<file path="src/rtl/rpsc_ps_sequencer_if.sv">
// Signal bundle between the RPSC supply sequencer and the standby/HV interlock card.
interface rpsc_ps_sequencer_if;
   logic       i17_PS_ON;
   logic       i_HV_REQ;
   logic       i73_Not_AN_HV_Ready;
   logic       i75_Not_RF_PERM;
   logic       i_FAULT_CLR;
   logic       o4_Not_FAN_ON;
   logic       o5_Not_G1_ON;
   logic       o6_Not_CA_ON;
   logic       o18_Not_G2_ON;
   logic       o19_Not_Anode_ON;
   logic       o3_Not_DR_AMP_ON;
   logic       o_FAULT;
   logic [3:0] o_STATE;

   modport slave (
      input  i17_PS_ON,
      input  i_HV_REQ,
      input  i73_Not_AN_HV_Ready,
      input  i75_Not_RF_PERM,
      input  i_FAULT_CLR,
      output o4_Not_FAN_ON,
      output o5_Not_G1_ON,
      output o6_Not_CA_ON,
      output o18_Not_G2_ON,
      output o19_Not_Anode_ON,
      output o3_Not_DR_AMP_ON,
      output o_FAULT,
      output o_STATE
   );

   modport master (
      output i17_PS_ON,
      output i_HV_REQ,
      output i73_Not_AN_HV_Ready,
      output i75_Not_RF_PERM,
      output i_FAULT_CLR,
      input  o4_Not_FAN_ON,
      input  o5_Not_G1_ON,
      input  o6_Not_CA_ON,
      input  o18_Not_G2_ON,
      input  o19_Not_Anode_ON,
      input  o3_Not_DR_AMP_ON,
      input  o_FAULT,
      input  o_STATE
   );
endinterface

</file>
<file path="src/rtl/rpsc_ps_sequencer.sv">
// Timed power-up/power-down sequencer for the RPSC tube supplies.
module rpsc_ps_sequencer #(
   parameter int unsigned FAN_DLY    = 8,
   parameter int unsigned G1_DLY     = 4,
   parameter int unsigned CA_DLY     = 16,
   parameter int unsigned G2_DLY     = 4,
   parameter int unsigned HV_TIMEOUT = 32,
   parameter int unsigned CNT_W      = 16
) (
   input logic clk,
   input logic reset,
   rpsc_ps_sequencer_if.slave bus
);

   typedef enum logic [3:0] {
      S_OFF     = 4'd0,
      S_FAN_UP  = 4'd1,
      S_G1_UP   = 4'd2,
      S_CA_WARM = 4'd3,
      S_STANDBY = 4'd4,
      S_G2_UP   = 4'd5,
      S_AN_WAIT = 4'd6,
      S_HV_ON   = 4'd7,
      S_COOL    = 4'd8,
      S_FAULT   = 4'd9
   } state_e;

   localparam logic [CNT_W-1:0] FAN_LAST = CNT_W'(FAN_DLY - 1);
   localparam logic [CNT_W-1:0] G1_LAST  = CNT_W'(G1_DLY - 1);
   localparam logic [CNT_W-1:0] CA_LAST  = CNT_W'(CA_DLY - 1);
   localparam logic [CNT_W-1:0] G2_LAST  = CNT_W'(G2_DLY - 1);
   localparam logic [CNT_W-1:0] TO_LAST  = CNT_W'(HV_TIMEOUT - 1);

   state_e           state_q, state_d;
   logic [CNT_W-1:0] cnt_q, cnt_d;
   logic             fan_n_q, fan_n_d;
   logic             g1_n_q, g1_n_d;
   logic             ca_n_q, ca_n_d;
   logic             g2_n_q, g2_n_d;
   logic             an_n_q, an_n_d;
   logic             dr_n_q, dr_n_d;
   logic             fault_q, fault_d;

   logic ps_on, hv_req, hv_rdy, rf_ok, clr;

   assign ps_on  = bus.i17_PS_ON;
   assign hv_req = bus.i_HV_REQ;
   assign hv_rdy = ~bus.i73_Not_AN_HV_Ready;
   assign rf_ok  = ~bus.i75_Not_RF_PERM;
   assign clr    = bus.i_FAULT_CLR;

   always_ff @(posedge clk) begin
      if (reset) begin
         state_q <= S_OFF;
         cnt_q   <= '0;
         fan_n_q <= 1'b1;
         g1_n_q  <= 1'b1;
         ca_n_q  <= 1'b1;
         g2_n_q  <= 1'b1;
         an_n_q  <= 1'b1;
         dr_n_q  <= 1'b1;
         fault_q <= 1'b0;
      end else begin
         state_q <= state_d;
         cnt_q   <= cnt_d;
         fan_n_q <= fan_n_d;
         g1_n_q  <= g1_n_d;
         ca_n_q  <= ca_n_d;
         g2_n_q  <= g2_n_d;
         an_n_q  <= an_n_d;
         dr_n_q  <= dr_n_d;
         fault_q <= fault_d;
      end
   end

   // Priority inside each state: fault, PS_ON drop, HV_REQ drop, advance.
   always_comb begin
      state_d = state_q;
      unique case (state_q)
         S_OFF: begin
            if (ps_on) state_d = S_FAN_UP;
         end
         S_FAN_UP: begin
            if (!ps_on)                state_d = S_COOL;
            else if (cnt_q == FAN_LAST) state_d = S_G1_UP;
         end
         S_G1_UP: begin
            if (!ps_on)               state_d = S_COOL;
            else if (cnt_q == G1_LAST) state_d = S_CA_WARM;
         end
         S_CA_WARM: begin
            if (!ps_on)               state_d = S_COOL;
            else if (cnt_q == CA_LAST) state_d = S_STANDBY;
         end
         S_STANDBY: begin
            if (!ps_on)      state_d = S_COOL;
            else if (hv_req) state_d = S_G2_UP;
         end
         S_G2_UP: begin
            if (!ps_on)               state_d = S_COOL;
            else if (!hv_req)         state_d = S_STANDBY;
            else if (cnt_q == G2_LAST) state_d = S_AN_WAIT;
         end
         S_AN_WAIT: begin
            if (!hv_rdy && cnt_q == TO_LAST) state_d = S_FAULT;
            else if (!ps_on)                 state_d = S_COOL;
            else if (!hv_req)                state_d = S_STANDBY;
            else if (hv_rdy)                 state_d = S_HV_ON;
         end
         S_HV_ON: begin
            if (!hv_rdy)      state_d = S_FAULT;
            else if (!ps_on)  state_d = S_COOL;
            else if (!hv_req) state_d = S_STANDBY;
         end
         S_COOL: begin
            if (cnt_q == FAN_LAST) state_d = S_OFF;
         end
         S_FAULT: begin
            if (clr && !ps_on) state_d = S_COOL;
         end
         default: state_d = S_OFF;
      endcase
   end

   always_comb begin
      cnt_d = (state_d != state_q) ? '0 : cnt_q + CNT_W'(1);
   end

   // Commands are decoded from the next state so they move with the state.
   always_comb begin
      fan_n_d = 1'b1;
      g1_n_d  = 1'b1;
      ca_n_d  = 1'b1;
      g2_n_d  = 1'b1;
      an_n_d  = 1'b1;
      dr_n_d  = 1'b1;
      fault_d = 1'b0;
      unique case (state_d)
         S_OFF: ;
         S_FAN_UP, S_COOL: begin
            fan_n_d = 1'b0;
         end
         S_FAULT: begin
            fan_n_d = 1'b0;
            fault_d = 1'b1;
         end
         S_G1_UP: begin
            fan_n_d = 1'b0;
            g1_n_d  = 1'b0;
         end
         S_CA_WARM, S_STANDBY: begin
            fan_n_d = 1'b0;
            g1_n_d  = 1'b0;
            ca_n_d  = 1'b0;
         end
         S_G2_UP: begin
            fan_n_d = 1'b0;
            g1_n_d  = 1'b0;
            ca_n_d  = 1'b0;
            g2_n_d  = 1'b0;
         end
         S_AN_WAIT, S_HV_ON: begin
            fan_n_d = 1'b0;
            g1_n_d  = 1'b0;
            ca_n_d  = 1'b0;
            g2_n_d  = 1'b0;
            an_n_d  = 1'b0;
            dr_n_d  = ~((state_d == S_HV_ON) && rf_ok);
         end
         default: ;
      endcase
   end

   assign bus.o4_Not_FAN_ON    = fan_n_q;
   assign bus.o5_Not_G1_ON     = g1_n_q;
   assign bus.o6_Not_CA_ON     = ca_n_q;
   assign bus.o18_Not_G2_ON    = g2_n_q;
   assign bus.o19_Not_Anode_ON = an_n_q;
   assign bus.o3_Not_DR_AMP_ON = dr_n_q;
   assign bus.o_FAULT          = fault_q;
   assign bus.o_STATE          = state_q;

endmodule

</file>
<file path="src/flat_wrapper.sv">
// flat-port wrapper written by rule: the top's interface ports become plain ports
module rpsc_ps_sequencer_flat 
#(
   parameter int unsigned FAN_DLY    = 8,
   parameter int unsigned G1_DLY     = 4,
   parameter int unsigned CA_DLY     = 16,
   parameter int unsigned G2_DLY     = 4,
   parameter int unsigned HV_TIMEOUT = 32,
   parameter int unsigned CNT_W      = 16
)
  (clk, reset, bus_i17_PS_ON, bus_i_HV_REQ, bus_i73_Not_AN_HV_Ready, bus_i75_Not_RF_PERM, bus_i_FAULT_CLR, bus_o4_Not_FAN_ON, bus_o5_Not_G1_ON, bus_o6_Not_CA_ON, bus_o18_Not_G2_ON, bus_o19_Not_Anode_ON, bus_o3_Not_DR_AMP_ON, bus_o_FAULT, bus_o_STATE);
  rpsc_ps_sequencer_if bus_i ();
  input logic clk;
  input logic reset;
  input wire logic [$bits(bus_i.i17_PS_ON)-1:0] bus_i17_PS_ON;
  input wire logic [$bits(bus_i.i_HV_REQ)-1:0] bus_i_HV_REQ;
  input wire logic [$bits(bus_i.i73_Not_AN_HV_Ready)-1:0] bus_i73_Not_AN_HV_Ready;
  input wire logic [$bits(bus_i.i75_Not_RF_PERM)-1:0] bus_i75_Not_RF_PERM;
  input wire logic [$bits(bus_i.i_FAULT_CLR)-1:0] bus_i_FAULT_CLR;
  output wire logic [$bits(bus_i.o4_Not_FAN_ON)-1:0] bus_o4_Not_FAN_ON;
  output wire logic [$bits(bus_i.o5_Not_G1_ON)-1:0] bus_o5_Not_G1_ON;
  output wire logic [$bits(bus_i.o6_Not_CA_ON)-1:0] bus_o6_Not_CA_ON;
  output wire logic [$bits(bus_i.o18_Not_G2_ON)-1:0] bus_o18_Not_G2_ON;
  output wire logic [$bits(bus_i.o19_Not_Anode_ON)-1:0] bus_o19_Not_Anode_ON;
  output wire logic [$bits(bus_i.o3_Not_DR_AMP_ON)-1:0] bus_o3_Not_DR_AMP_ON;
  output wire logic [$bits(bus_i.o_FAULT)-1:0] bus_o_FAULT;
  output wire logic [$bits(bus_i.o_STATE)-1:0] bus_o_STATE;
  assign bus_i.i17_PS_ON = bus_i17_PS_ON;
  assign bus_i.i_HV_REQ = bus_i_HV_REQ;
  assign bus_i.i73_Not_AN_HV_Ready = bus_i73_Not_AN_HV_Ready;
  assign bus_i.i75_Not_RF_PERM = bus_i75_Not_RF_PERM;
  assign bus_i.i_FAULT_CLR = bus_i_FAULT_CLR;
  assign bus_o4_Not_FAN_ON = bus_i.o4_Not_FAN_ON;
  assign bus_o5_Not_G1_ON = bus_i.o5_Not_G1_ON;
  assign bus_o6_Not_CA_ON = bus_i.o6_Not_CA_ON;
  assign bus_o18_Not_G2_ON = bus_i.o18_Not_G2_ON;
  assign bus_o19_Not_Anode_ON = bus_i.o19_Not_Anode_ON;
  assign bus_o3_Not_DR_AMP_ON = bus_i.o3_Not_DR_AMP_ON;
  assign bus_o_FAULT = bus_i.o_FAULT;
  assign bus_o_STATE = bus_i.o_STATE;
  rpsc_ps_sequencer #(.FAN_DLY(FAN_DLY), .G1_DLY(G1_DLY), .CA_DLY(CA_DLY), .G2_DLY(G2_DLY), .HV_TIMEOUT(HV_TIMEOUT), .CNT_W(CNT_W)) u_core (.clk(clk), .reset(reset), .bus(bus_i));
endmodule
</file>
<file path="config.mk">
export PLATFORM = ihp-sg13g2
export DESIGN_NAME = rpsc_ps_sequencer_flat
export DESIGN_NICKNAME = d
export VERILOG_FILES = /design/src/rtl/rpsc_ps_sequencer_if.sv /design/src/rtl/rpsc_ps_sequencer.sv /design/src/flat_wrapper.sv
export SDC_FILE = /design/constraint.sdc
export NUM_CORES = 1
export LEC_CHECK = 0
export ABC_AREA = 1
export BUFFER_PORTS_ARGS = -buffer_cell sg13g2_buf_4
export CORE_MARGIN = 20
export CORE_UTILIZATION = 25
export CTS_CLUSTER_SIZE = 4
export DETAILED_ROUTE_END_ITERATION = 8
export PLACE_DENSITY_LB_ADDON = 0.25
export SETUP_SLACK_MARGIN = 0.5
export SLEW_MARGIN = 20
export SYNTH_ARGS = -nofsm -noshare
export SYNTH_HDL_FRONTEND = slang
export SYNTH_SLANG_ARGS = --single-unit
</file>
<file path="constraint.sdc">
create_clock -name clk -period 4.39 [get_ports clk]
set_input_delay 0.878 -clock clk [delete_from_list [all_inputs] [get_ports clk]]
set_output_delay 0.878 -clock clk [all_outputs]
set_load 0.03 [all_outputs]
</file>
Word-level counts from Yosys, hierarchy flattened

Cells that the tools add are included.

Register bits after elaboration: 27
Word-level logic and storage cells: 76
Input bits: 7

Muxes and demuxes: 28
Bitwise logic cells: 3
Equal/unequal tests: 23
Reduce and logical (&&, ||, !) cells: 12
Add/subtract/negate cells: 1

Operators by type and width:

| operator                                              | count |
|---|---|
| two-way mux 4 bit                                     | 21 |
| one-hot mux 4 bit (10 select lines)                   | 1 |
| equality test 4 x 3 -> 1 bit (second input constant)  | 8 |
| adder 16 x 1 -> 16 bit (second input constant)        | 1 |
| equality test 16 x 2 -> 1 bit (second input constant) | 1 |
| equality test 16 x 3 -> 1 bit (second input constant) | 1 |
| equality test 16 x 4 -> 1 bit (second input constant) | 1 |
| equality test 16 x 5 -> 1 bit (second input constant) | 1 |
| equality test 4 x 2 -> 1 bit (second input constant)  | 4 |
| equality test 4 bit (second input constant)           | 4 |
| OR reduction 9 bit                                    | 1 |
| equality test 4 x 1 -> 1 bit (second input constant)  | 2 |
| two-way mux 1 bit                                     | 6 |
| OR reduction 2 bit                                    | 3 |
| OR reduction 6 bit                                    | 1 |
| OR reduction 5 bit                                    | 1 |
| logical NOT 4 bit                                     | 1 |
| inequality test 4 bit                                 | 1 |
| logical AND 1 bit                                     | 3 |
| NOT 1 bit                                             | 3 |
| OR reduction 3 bit                                    | 1 |
| logical NOT 1 bit                                     | 1 |

Longest topological paths before layout

Gate-level depths: netlist of the first run.

Depth in word-level cells: 9
Depth in mapped cells: 14
Depth with buffers taken out: 13

Worst setup path after synthesis of the first run

OpenSTA, ideal clock, no wires.

Kind: input -> register
Start point: input bus_i17_PS_ON
End point: register u_core.cnt_q[10]
Setup time: 0.122 ns
Setup slack: 2.479 ns
Required time: 4.268 ns
Path buffers: 1
Arrival: 1.789 ns
Stages: 10
Cell sequence: inv_1 > nor2_1 > a21oi_1 > nor3_1 > nand3_1 > xnor2_1 > a21oi_1 > nand2_2 > buf_2 > nor2_1

Cells in the longest elaborated chain, start to end: 6

Ends and longest elaborated chain:

| element                                 | line                     | RTL |
|---|---|---|
| from (decl)                             | flat_wrapper.sv:15       | `input wire logic [$bits(bus_i.i17_PS_ON)-1:0] bus_i17_PS_ON;` |
| logical NOT 1 bit                       | n/a                      |  |
| logical AND 1 bit                       | rpsc_ps_sequencer.sv:119 | `if (clr && !ps_on) state_d = S_COOL;` |
| two-way mux 4 bit                       | rpsc_ps_sequencer.sv:119 |  |
| one-hot mux 4 bit (10 select lines) (*) | rpsc_ps_sequencer.sv:79  | `unique case (state_q)` |
| inequality test 4 bit (*)               | rpsc_ps_sequencer.sv:126 | `cnt_d = (state_d != state_q) ? '0 : cnt_q + CNT_W'(1);` |
| OR reduction 2 bit (no line) (*)        | n/a                      |  |
| to (signal assigned)                    | rpsc_ps_sequencer.sv:65  | `cnt_q <= cnt_d;` |
| to (decl)                               | rpsc_ps_sequencer.sv:35  | `logic [CNT_W-1:0] cnt_q, cnt_d;` |

Every way passes the cells marked *; elsewhere a longest branch is shown, timed or not.
A chain may end at the register's enable or synchronous reset.

Worst setup path after layout of the first run

Start point: input bus_i17_PS_ON
End point: register u_core.cnt_q[6]

Same word-level chain as after synthesis.

==> results of run 1 <==
## registers in the layout (all words and copies together), names as in the netlist
name / cells
u_core.bus.o18_Not_G2_ON: 1
u_core.bus.o19_Not_Anode_ON: 1
u_core.bus.o3_Not_DR_AMP_ON: 1
u_core.bus.o4_Not_FAN_ON: 1
u_core.bus.o5_Not_G1_ON: 1
u_core.bus.o6_Not_CA_ON: 1
u_core.bus.o_FAULT: 1
u_core.bus.o_STATE: 4
u_core.cnt_q: 16
## where the power goes
group | switching (mW) | internal (mW) | total [mW]
Sequential | 0.00194 | 0.328 | 0.330
Clock | 0.0508 | 0.0428 | 0.0941
Combinational | 0.0183 | 0.0105 | 0.0288
## placed cells by master, fill, tap and decap left out, types with 2 or more instances in the layout
cell,n
nor2_1,42
dfrbpq_1,27
nand2_2,3
nand3_1,12
nor3_2,4
nor3_1,4
tiehi,27
a21oi_1,11
nor2b_1,2
buf_4,22
nand2b_1,6
buf_1,4
inv_2,2
inv_1,21
nand2_1,33
nor4_1,3
o21ai_1,5
nand4_1,6
a21o_1,2
xnor2_1,11
## worst max path at each step
stage / from / endpoint / slack, ns / depth (start not counted)
global route: bus_i17_PS_ON / u_core.cnt_q[10]$_SDFF_PP0_ / 2.27 / 11
global placement: bus_i17_PS_ON / u_core.cnt_q[14]$_SDFF_PP0_ / 2.19 / 11
detailed placement: bus_i17_PS_ON / u_core.cnt_q[6]$_SDFF_PP0_ / 2.17 / 11
floorplan: bus_i17_PS_ON / u_core.cnt_q[10]$_SDFF_PP0_ / 2.48 / 10
finish: bus_i17_PS_ON / u_core.cnt_q[6]$_SDFF_PP0_ / 2.39 / 11
CTS: bus_i17_PS_ON / u_core.cnt_q[6]$_SDFF_PP0_ / 2.38 / 11
## kinds of logic after synthesis
family	after synthesis	share of synthesized area
AO/OA/AOI/OAI	19	0.0641
XOR/XNOR	12	0.0615
flip-flops	27	0.467
other	1	0.00256
buffers and inverters	24	0.0500
AND/OR/NAND/NOR	119	0.354
## metrics by stage
stage / setup WS (ns) / hold WS (ns)
floorplan: 2.48 / 0.280
global placement: 2.19 / 0.303
detailed placement: 2.17 / 0.305
CTS: 2.38 / 0.319
global route: 2.27 / 0.331
finish: 2.39 / 0.314
## routing by layer
metal / wire [um] / share of wire / up-vias / GRT usage
Metal1: - / - / 746 / -
Metal2: 2590 / 0.56 / 552 / 0.0813
Metal3: 1960 / 0.42 / 17 / 0.0491
Metal4: 78 / 0.017 / 0 / 0
Metal5: 0 / 0 / - / 0
## layout make-up
| type | instances | area [um^2] | area share |
|---|---|---|---|
| repair buffers | 21 | 276 | 0.0822 |
| inverters | 22 | 123 | 0.0368 |
| multi-input cells | 150 | 1360 | 0.405 |
| tie cells | 27 | 196 | 0.0584 |
| flip-flops and latches | 27 | 1320 | 0.394 |
| clock buffers | 5 | 72.6 | 0.0216 |
| clock inverters | 1 | 5.44 | 0.00162 |
==> results.md, run 1 <==
- Outcome: completed
- Skew-Pair Late Insertion Delay: 0.19 ns
- GP Congestion: 0.462
- Ant. Diodes: 0
- Area growth syn-to-layout: 18.5%
- Cell leakage power: 477 nW
- Worst Setup Start Kind: primary input
- Vias: 1315
- Post-CTS setup buffers: 0
- DR DRC count: 0
- Fill count: 737
- Final total negative setup slack: 0 ns
- Vias in the first global route: 1420
- Total Routing Usage GR: 0.0316
- Yosys reg bits: 27
- Iteration-0 DRC Markers: 46
- Worst Tran Pin Value: 0.271 ns
- CP Cell Sequence: buf_4, inv_1, nor2_1, a21oi_1, nor3_1, nand3_1, xnor2_1, a21oi_1, nand2_2, buf_1, nor2_1
- Minimum clock period: 2.00 ns
- Clock skew: 0.00198 ns
- Final-report max-slew violation count: 0
- Vias/cell: 5.20
- Register area share after synthesis: 0.467
- Reg-to-reg endpoint: u_core.cnt_q[6]$_SDFF_PP0_
- Max VDD drop: 0.000855 V
- Hold buffer count at CTS: 0
- Share of the clock period used by the worst path: 0.456
- CTS tree: built
- Finish-stage setup viols: 0
- Chip height: 146 um
- Max transition margin: 0.892
- Synthesized area: 2830 um^2
- Cell Pwr Density: 135 nW/um^2
- Critical path fanouts, max: 8
- Fmax: 0.500 GHz
- Layout cell share with drive strength beyond 1: 0.130
- Detail Route Antenna Nets: 0
- Core area: 10800 um^2
- Worst path arrival time: 2.07 ns
- CP endpoint kind: register
- Top cells by count, synth: 42 x nor2_1, 33 x nand2_1, 27 x dfrbpq_1
- Flop2flop setup slack: 2.67 ns
- Root Driver: buf_4
- GRT Residual Overflow: 0
- WL/cell: 18.3 um
- CTS Buf Count: 5
- Pins over their fanout limit: 0
- # rows: 27
- Design Power: 0.453 mW
- Area contributors post-synth: dfrbpq_1 47%, nor2_1 11%, nand2_1 8.5%, xnor2_1 5.6%, inv_1 3.8%
- CTS Buffer Depth: 2
- Worst path slowest cell: nand3_1
- Fin util: 0.310
- Sink of the worst hold path: u_core.cnt_q[0]$_SDFF_PP0_
- Hold Fails Final Rpt: 0
- Fin nets: 261
- Hold Path Class: register to register
- Post-route cell area: 3350 um^2
- First-pass GRT wire length: 7910 um
- Syn avg cell area: 14.0 um^2
- Dominant synthesized flop cell: dfrbpq_1
- Max-cap viol count: 0
- Critical Setup Path Class: primary input to register
- Kind of cell adding the most delay to the critical path: simple AND/OR/NAND/NOR gates
- Tapcells: 0
- Initial antenna violation count: 0
- Die area: 21400 um^2
- CP max stage delay: 0.18 ns
- IO buf count: 17
- Cell type with the largest total area after synthesis: dfrbpq_1
- Total routed wirelength: 4630 um
- Hpwl dp: 3780 um
- Critical path data required time: 4.46 ns
- DR pass1 iterations: 4
- Post-Layout Cell Count: 253
- Hold Path Origin: u_core.cnt_q[0]$_SDFF_PP0_
- Worst path bufs/invs: 3
- Starting Density: 0.261
- Reg2Reg Launch Point: u_core.cnt_q[0]$_SDFF_PP0_
- Cells after Synth: 202
- Largest net degree at the start of global routing: 9
- Placed insts: 247
- Ys Warns: 1
- H-Tree Depth: 2
- Io pins: 18
- Dpl cell area: 3280 um^2
- Post-CTS sizing: 0
- CTS sink cnt: 27
- Die Wd: 146 um
- RSZ-0062 raised after global routing: no
- Top-count cell post-synth: nor2_1
- Clock-pin transition on the worst setup and hold timing paths: 0.05 ns
- Hold depth: 1
- Synth unique cells: 25
- Yosys top cell area share: 0.467
- Worst Reg2Reg Path Length in Cells: 10
Note: power is estimated with default switching activity, not from simulation.
==> run 2: changes to the inputs <==
==> constraint.sdc (replaced) <==
create_clock -name clk -period 2 [get_ports clk]
set_input_delay 0.4 -clock clk [delete_from_list [all_inputs] [get_ports clk]]
set_output_delay 0.4 -clock clk [all_outputs]
set_load 0.03 [all_outputs]
==> run 2 against run 1 <==
Global-route usage rose by 0.16 points. Design area up 17%. Clock skew grew 0.0014 ns. Hold slack got worse by 0.038 ns. Count of clock-buffer cells in the layout stayed put. Worst setup slack lost 1.9 ns. Via count is 16% higher. Non-clock buffer count is 42 higher. Routed wire length increased by 16%. Critical path depth shrank 1. Clock power up 120%. First-iteration DRC count increased by 11%. Critical endpoint is now u_core.cnt_q[14]$_SDFF_PP0_. Highest routed layer is now Metal5.
==> results.md, run 2 (synthesis results as in run 1) <==
- Critical path fanouts, max: 4 (was 8)
- Fin nets: 303 (was 261)
- Die Wd: 146 um (unchanged)
- Clock power frac: 0.204 (was 0.208)
- Hpwl dp: 3790 um (was 3780 um)
- Root Driver: buf_4 (unchanged)
- Chip height: 146 um (unchanged)
- Hold buffer count at CTS: 0 (unchanged)
- Max FFs per register: 16 (unchanged)
- WHS: 0.276 ns (was 0.314 ns)
- Skew-Pair Late Insertion Delay: 0.19 ns (about the same)
- Ant. Diodes: 0 (unchanged)
- CTS Buffer Depth: 2 (unchanged)
- Routed wl Metal3: 2160 um (was 1960 um)
- Die area: 21400 um^2 (unchanged)
- Largest net degree at the start of global routing: 9 (unchanged)
- RSZ-0062 raised after global routing: yes (was no)
- Detail Route Antenna Nets: 0 (unchanged)
- WL Metal4: 172 um (was 78 um)
- Layout cell share with drive strength beyond 1: 0.353 (was 0.130)
- CTS tree: built (unchanged)
- Max-cap viol count: 0 (unchanged)
- Clock-pin transition on the worst setup and hold timing paths: 0.05 ns (about the same)
- Switch share: 0.164 (was 0.157)
- Critical path data required time: 2.08 ns (was 4.46 ns)
- Minimum clock period: 1.52 ns
- Initial antenna violation count: 0 (unchanged)
- Max transition margin: 0.902 (was 0.892)
- Commonest non-fill, non-tap cells in the layout: 37 x buf_1, 27 x nor2_2, 27 x tiehi (was 42 x nor2_1, 33 x nand2_1, 27 x dfrbpq_1, 27 x tiehi, 22 x buf_4)
- Switching power of the nets: 0.167 mW (was 0.0710 mW)
- GRT Residual Overflow: 0 (unchanged)
- Share of the clock period used by the worst path: 0.762
- Worst Tran Pin Value: 0.246 ns (was 0.271 ns)
- WL/cell: 18.2 um (was 18.3 um)
- Commonest non-fill, non-tap cell in the layout: buf_1 (was nor2_1)
- Most flops, register: u_core.cnt_q (unchanged)
- H-Tree Depth: 2 (unchanged)
- Area growth syn-to-layout: 38.6% (was 18.5%)
- Hold Fails Final Rpt: 0 (unchanged)
- Fill count: 735 (was 737)
- Io pins: 18 (unchanged)
- Combinational power share: 0.081 (was 0.063)
- Cell leakage power: 443 nW (was 477 nW)
- Worst Setup Start Kind: register (was primary input)
- # rows: 27 (unchanged)
- Final total negative setup slack: 0 ns (unchanged)
- Vias in the first global route: 1502 (was 1420)
- Internal: 0.850 mW (was 0.382 mW)
- CP endpoint kind: register (unchanged)
- Max VDD drop: 0.00285 V (was 0.000855 V)
- IO buf count: 17 (unchanged)
- Final-report max-slew violation count: 0 (unchanged)
- DR DRC count: 0 (unchanged)
- GP Congestion: 0.471 (was 0.462)
- Critical Setup Path Class: register to register (was primary input to register)
- First-pass GRT wire length: 8380 um (was 7910 um)
- Cell Pwr Density: 259 nW/um^2 (was 135 nW/um^2)
- Finish-stage setup viols: 0 (unchanged)
- Hold Path Class: register to register (unchanged)
- Outcome: completed (unchanged)
- Metal2 WL: 3030 um (was 2590 um)
- CTS sink cnt: 27 (unchanged)
- Pins over their fanout limit: 0 (unchanged)
- Total Routing Usage GR: 0.0332 (was 0.0316)
- Vias/cell: 5.17 (was 5.20)
- Core area: 10800 um^2 (unchanged)
- Vias: 1525 (was 1315)
- CTS Buf Count: 5 (unchanged)
- DR pass1 iterations: 4 (unchanged)
- Worst path arrival time: 1.60 ns (was 2.07 ns)
- Tapcells: 0 (unchanged)
- Fmax: 0.656 GHz
- Iteration-0 DRC Markers: 51 (was 46)
- Clock skew: 0.00337 ns (was 0.00198 ns)
- Starting Density: 0.261 (unchanged)
- Total routed wirelength: 5380 um (was 4630 um)
- Sequential Power Share: 0.715 (was 0.729)
[run 2: changes by cell type in the layout (fill, tap and decap cells not counted), moves of 5 or more]
cell,delta
dfrbpq_2,+12
inv_1,-5
nor2_2,+26
buf_2,+7
inv_2,+5
nand2_2,+11
dfrbpq_1,-12
nor2_1,-26
nand2_1,-11
buf_1,+33
[run 2: layout make-up]
| cell class | count | area (um^2) | area share |
|---|---|---|---|
| Multi-Input combinational cell | 150 | 1550 | 0.394 |
| Sequential cell | 27 | 1340 | 0.343 |
| Clock buffer | 5 | 72.6 | 0.0185 |
| Timing Repair Buffer | 63 | 626 | 0.160 |
| Clock inverter | 1 | 5.44 | 0.00139 |
| Inverter | 22 | 132 | 0.0338 |
| Tie cell | 27 | 196 | 0.0500 |
[run 2: what timing repair did]
action / CTS / global route
setup endpoints to repair: 18 / 21
gates resized for setup: 31 / 43
pin swaps: 13 / 31
cloned: 0 / 0
setup buffers: 26 / 14
[run 2: metrics by stage]
stage	cell area [um^2]	total power, mW	setup WS, ns	instances	utilization
floorplan	3040	0.775	0.505	228	-
global placement	3290	0.800	0.199	249	0.304
detailed placement	3290	0.799	0.220	249	0.304
CTS	3680	1.02	0.502	281	0.340
global route	3920	1.06	0.366	295	0.362
finish	3920	1.02	0.476	295	0.362
[run 2: power by group through the flow]
stage          registers (mW)  clock network (mW)  logic, mW
2_1_floorplan           0.739                   0     0.0364
6_report                0.727               0.208     0.0820
3_5_place_dp            0.735                   0     0.0643
3_3_place_gp            0.735                   0     0.0651
5_1_grt                 0.726               0.239     0.0900
4_1_cts                 0.726               0.218     0.0752
[run 2: worst paths after layout]
check	end	startpoint	slack, ns	cells after the start
min reg2reg	u_core.cnt_q[0]$_SDFF_PP0_	u_core.cnt_q[0]$_SDFF_PP0_	0.28	1
min	u_core.cnt_q[0]$_SDFF_PP0_	u_core.cnt_q[0]$_SDFF_PP0_	0.28	1
max	u_core.cnt_q[14]$_SDFF_PP0_	u_core.cnt_q[0]$_SDFF_PP0_	0.48	10
max reg2reg	u_core.cnt_q[14]$_SDFF_PP0_	u_core.cnt_q[0]$_SDFF_PP0_	0.48	10
[run 2: metal layers]
| layer | GRT usage | share of wire | vias to the layer above |
|---|---|---|---|
| Metal1 | - | - | 829 |
| Metal2 | 0.0843 | 0.56 | 659 |
| Metal3 | 0.0524 | 0.40 | 34 |
| Metal4 | 0 | 0.032 | 3 |
| Metal5 | 0 | 0.0045 | - |
[run 2: critical path, stage by stage (launching register included)]
cell and delay [ns]:
dfrbpq_2 0.22, nand2_2 0.07, nor3_2 0.14, nand4_1 0.17, nor3_2 0.17, nand3_1 0.15, nor3_2 0.17, buf_1 0.10
nand2_1 0.06, xor2_1 0.11, nor2_2 0.06
==> run 3: changes to the inputs <==
==> constraint.sdc (replaced) <==
create_clock -name clk -period 1.6 [get_ports clk]
set_input_delay 0.32 -clock clk [delete_from_list [all_inputs] [get_ports clk]]
set_output_delay 0.32 -clock clk [all_outputs]
set_load 0.03 [all_outputs]
==> run 3 against run 2 <==
Clock skew shrank 0.0015 ns. Non-clock buffer count shrank 5. Combinational power grew 41%. Sequential power grew 25%. Flip-flop and latch count is the same. Highest routed layer is now Metal4. Worst setup slack lost 0.35 ns.
==> results.md, run 3 (synthesis results as in run 1) <==
- Post-route cell area: 3980 um^2 (was 3920 um^2)
- Iteration-0 DRC Markers: 67 (was 51)
- Worst Setup Start Kind: register (unchanged)
- Hold buffer count at CTS: 0 (unchanged)
- Max transition margin: 0.909 (was 0.902)
- WL/cell: 18.3 um (was 18.2 um)
- Cell Pwr Density: 326 nW/um^2 (was 259 nW/um^2)
- Clock skew: 0.00190 ns (was 0.00337 ns)
- Finish-stage setup viols: 0 (unchanged)
- Hpwl dp: 3930 um (was 3790 um)
- Worst Tran Pin Value: 0.229 ns (was 0.246 ns)
- Placed insts: 257 (was 249)
- Io pins: 18 (unchanged)
- Max-cap viol count: 0 (unchanged)
- Largest net degree at the start of global routing: 9 (unchanged)
- Initial antenna violation count: 0 (unchanged)
- Chip height: 146 um (unchanged)
- CTS Buffer Depth: 2 (unchanged)
- Hold Path Class: primary input to register (was register to register)
- Clock-pin transition on the worst setup and hold timing paths: 0.05 ns (about the same)
- Share of the clock period used by the worst path: 0.924 (was 0.762)
- CTS tree: built (unchanged)
- Most flops, register: u_core.cnt_q (unchanged)
- Fmax: 0.676 GHz (was 0.656 GHz)
- Critical Setup Path Class: register to register (unchanged)
- Max VDD drop: 0.00448 V (was 0.00285 V)
- Vias: 1469 (was 1525)
- RSZ-0062 raised after global routing: yes (unchanged)
- Critical path fanouts, max: 7 (was 4)
- Fin util: 0.368 (was 0.362)
- Hold Fails Final Rpt: 0 (unchanged)
- Max FFs per register: 16 (unchanged)
- H-Tree Depth: 2 (unchanged)
- Worst path slowest cell: dfrbpq_2 (unchanged)
- DR DRC count: 0 (unchanged)
- # rows: 27 (unchanged)
- First-pass GRT wire length: 8460 um (was 8380 um)
- GP Congestion: 0.471 (about the same)
- Total Routing Usage GR: 0.0342 (was 0.0332)
- Detail Route Antenna Nets: 0 (unchanged)
- Fin nets: 298 (was 303)
- Total routed wirelength: 5310 um (was 5380 um)
- CP endpoint kind: register (unchanged)
- Die area: 21400 um^2 (unchanged)
- Area growth syn-to-layout: 40.7% (was 38.6%)
- GRT Residual Overflow: 0 (unchanged)
- Vias in the first global route: 1516 (was 1502)
- Root Driver: buf_4 (unchanged)
- Post-Layout Cell Count: 291 (was 295)
- Final-report max-slew violation count: 0 (unchanged)
- CP Cell Sequence: nor2_2, nand2_2, nor2_2, buf_2, nand3_1, buf_1, nand3_1, nand2_1, nand3_1, xnor2_1, a21oi_2, nand2_2, buf_8, nor2_2 (was nand2_2, nor3_2, nand4_1, nor3_2, nand3_1, nor3_2, buf_1, nand2_1, xor2_1, nor2_2)
- Dpl cell area: 3490 um^2 (was 3290 um^2)
- Tapcells: 0 (unchanged)
- CP max stage delay: 0.21 ns (was 0.22 ns)
- Pins over their fanout limit: 0 (unchanged)
- Core area: 10800 um^2 (unchanged)
- Commonest non-fill, non-tap cell in the layout: nor2_2 (was buf_1)
- Cell leakage power: 443 nW (about the same)
- Minimum clock period: 1.48 ns (was 1.52 ns)
- Worst path arrival time: 1.56 ns (was 1.60 ns)
- Commonest non-fill, non-tap cells in the layout: 31 x nor2_2, 29 x buf_1, 27 x tiehi (was 37 x buf_1, 27 x nor2_2, 27 x tiehi)
- IO buf count: 17 (unchanged)
- DR pass1 iterations: 4 (unchanged)
- Critical path data required time: 1.68 ns (was 2.08 ns)
- Die Wd: 146 um (unchanged)
- CTS Buf Count: 5 (unchanged)
- Skew-Pair Late Insertion Delay: 0.19 ns (about the same)
- CTS sink cnt: 27 (unchanged)
- Ant. Diodes: 0 (unchanged)
- Vias/cell: 5.05 (was 5.17)
- Starting Density: 0.261 (unchanged)
- Layout cell share with drive strength beyond 1: 0.395 (was 0.353)
- Outcome: completed (unchanged)
run 3: cell types whose count changed in the layout (fill, tap and decap cells not counted), sizes merged:
| cell | before | now |
|---|---|---|
| buf | 68 | 64 |
run 3: power breakdown:
part,switching (mW),total [mW],internal [mW]
combinational,0.0636,0.116,0.0523
clock,0.147,0.272,0.125
sequential,0.00711,0.911,0.904
total,0.218,1.30,1.08
run 3: final cells by class:
cell class	count	area, um^2
Timing Repair Buffer	58	655
Sequential cell	27	1350
Multi-Input combinational cell	150	1550
Inverter	22	147
Fill cell	724	6840
Tie cell	27	196
Clock buffer	6	79.8
Clock inverter	1	5.44
run 3: timing repair:
item / CTS / global route
endpoints found under the setup margin: 26 / 27
pin swaps: 22 / 13
gates resized for setup: 30 / 18
setup buffers: 17 / 10
run 3: worst max-delay path, delay by kind of cell, from the launching register on:
kind	cells	cell delay, ns
simple gates	9	0.65
buf+inv	3	0.31
flops	1	0.21
xor+xnor	1	0.09
compound gates	1	0.09
run 3: per-stage QoR:
| step | setup slack [ns] | power, mW | hold slack (ns) | setup TNS (ns) |
|---|---|---|---|---|
| after CTS | 0.146 | 1.30 | 0.266 | 0 |
| after floorplan | 0.158 | 0.981 | 0.253 | 0 |
| after detailed placement | -0.0298 | 1.01 | 0.271 | -0.101 |
| after global routing | -0.00143 | 1.35 | 0.253 | -0.00185 |
| after global placement | -0.0431 | 1.01 | 0.266 | -0.358 |
| final | 0.121 | 1.30 | 0.273 | 0 |
run 3: final timing paths:
path                            slack (ns)                          endpoint  cells after the start                         from
worst min-delay path                  0.27  u_core.bus.o_STATE[1]$_SDFF_PP0_                      2                        reset
worst max-delay path                  0.12        u_core.cnt_q[2]$_SDFF_PP0_                     14  u_core.cnt_q[13]$_SDFF_PP0_
worst max register to register        0.12        u_core.cnt_q[2]$_SDFF_PP0_                     14  u_core.cnt_q[13]$_SDFF_PP0_
worst min register to register        0.36        u_core.cnt_q[4]$_SDFF_PP0_                      2   u_core.cnt_q[4]$_SDFF_PP0_
run 3: metal layers:
layer	up-vias	wire length [um]	share of wire	global-route usage
Metal2	617	3050	0.57	0.0873
Metal3	29	2170	0.41	0.0537
Metal4	0	94	0.018	0
Metal5	-	0	0	0
Metal1	823	-	-	-
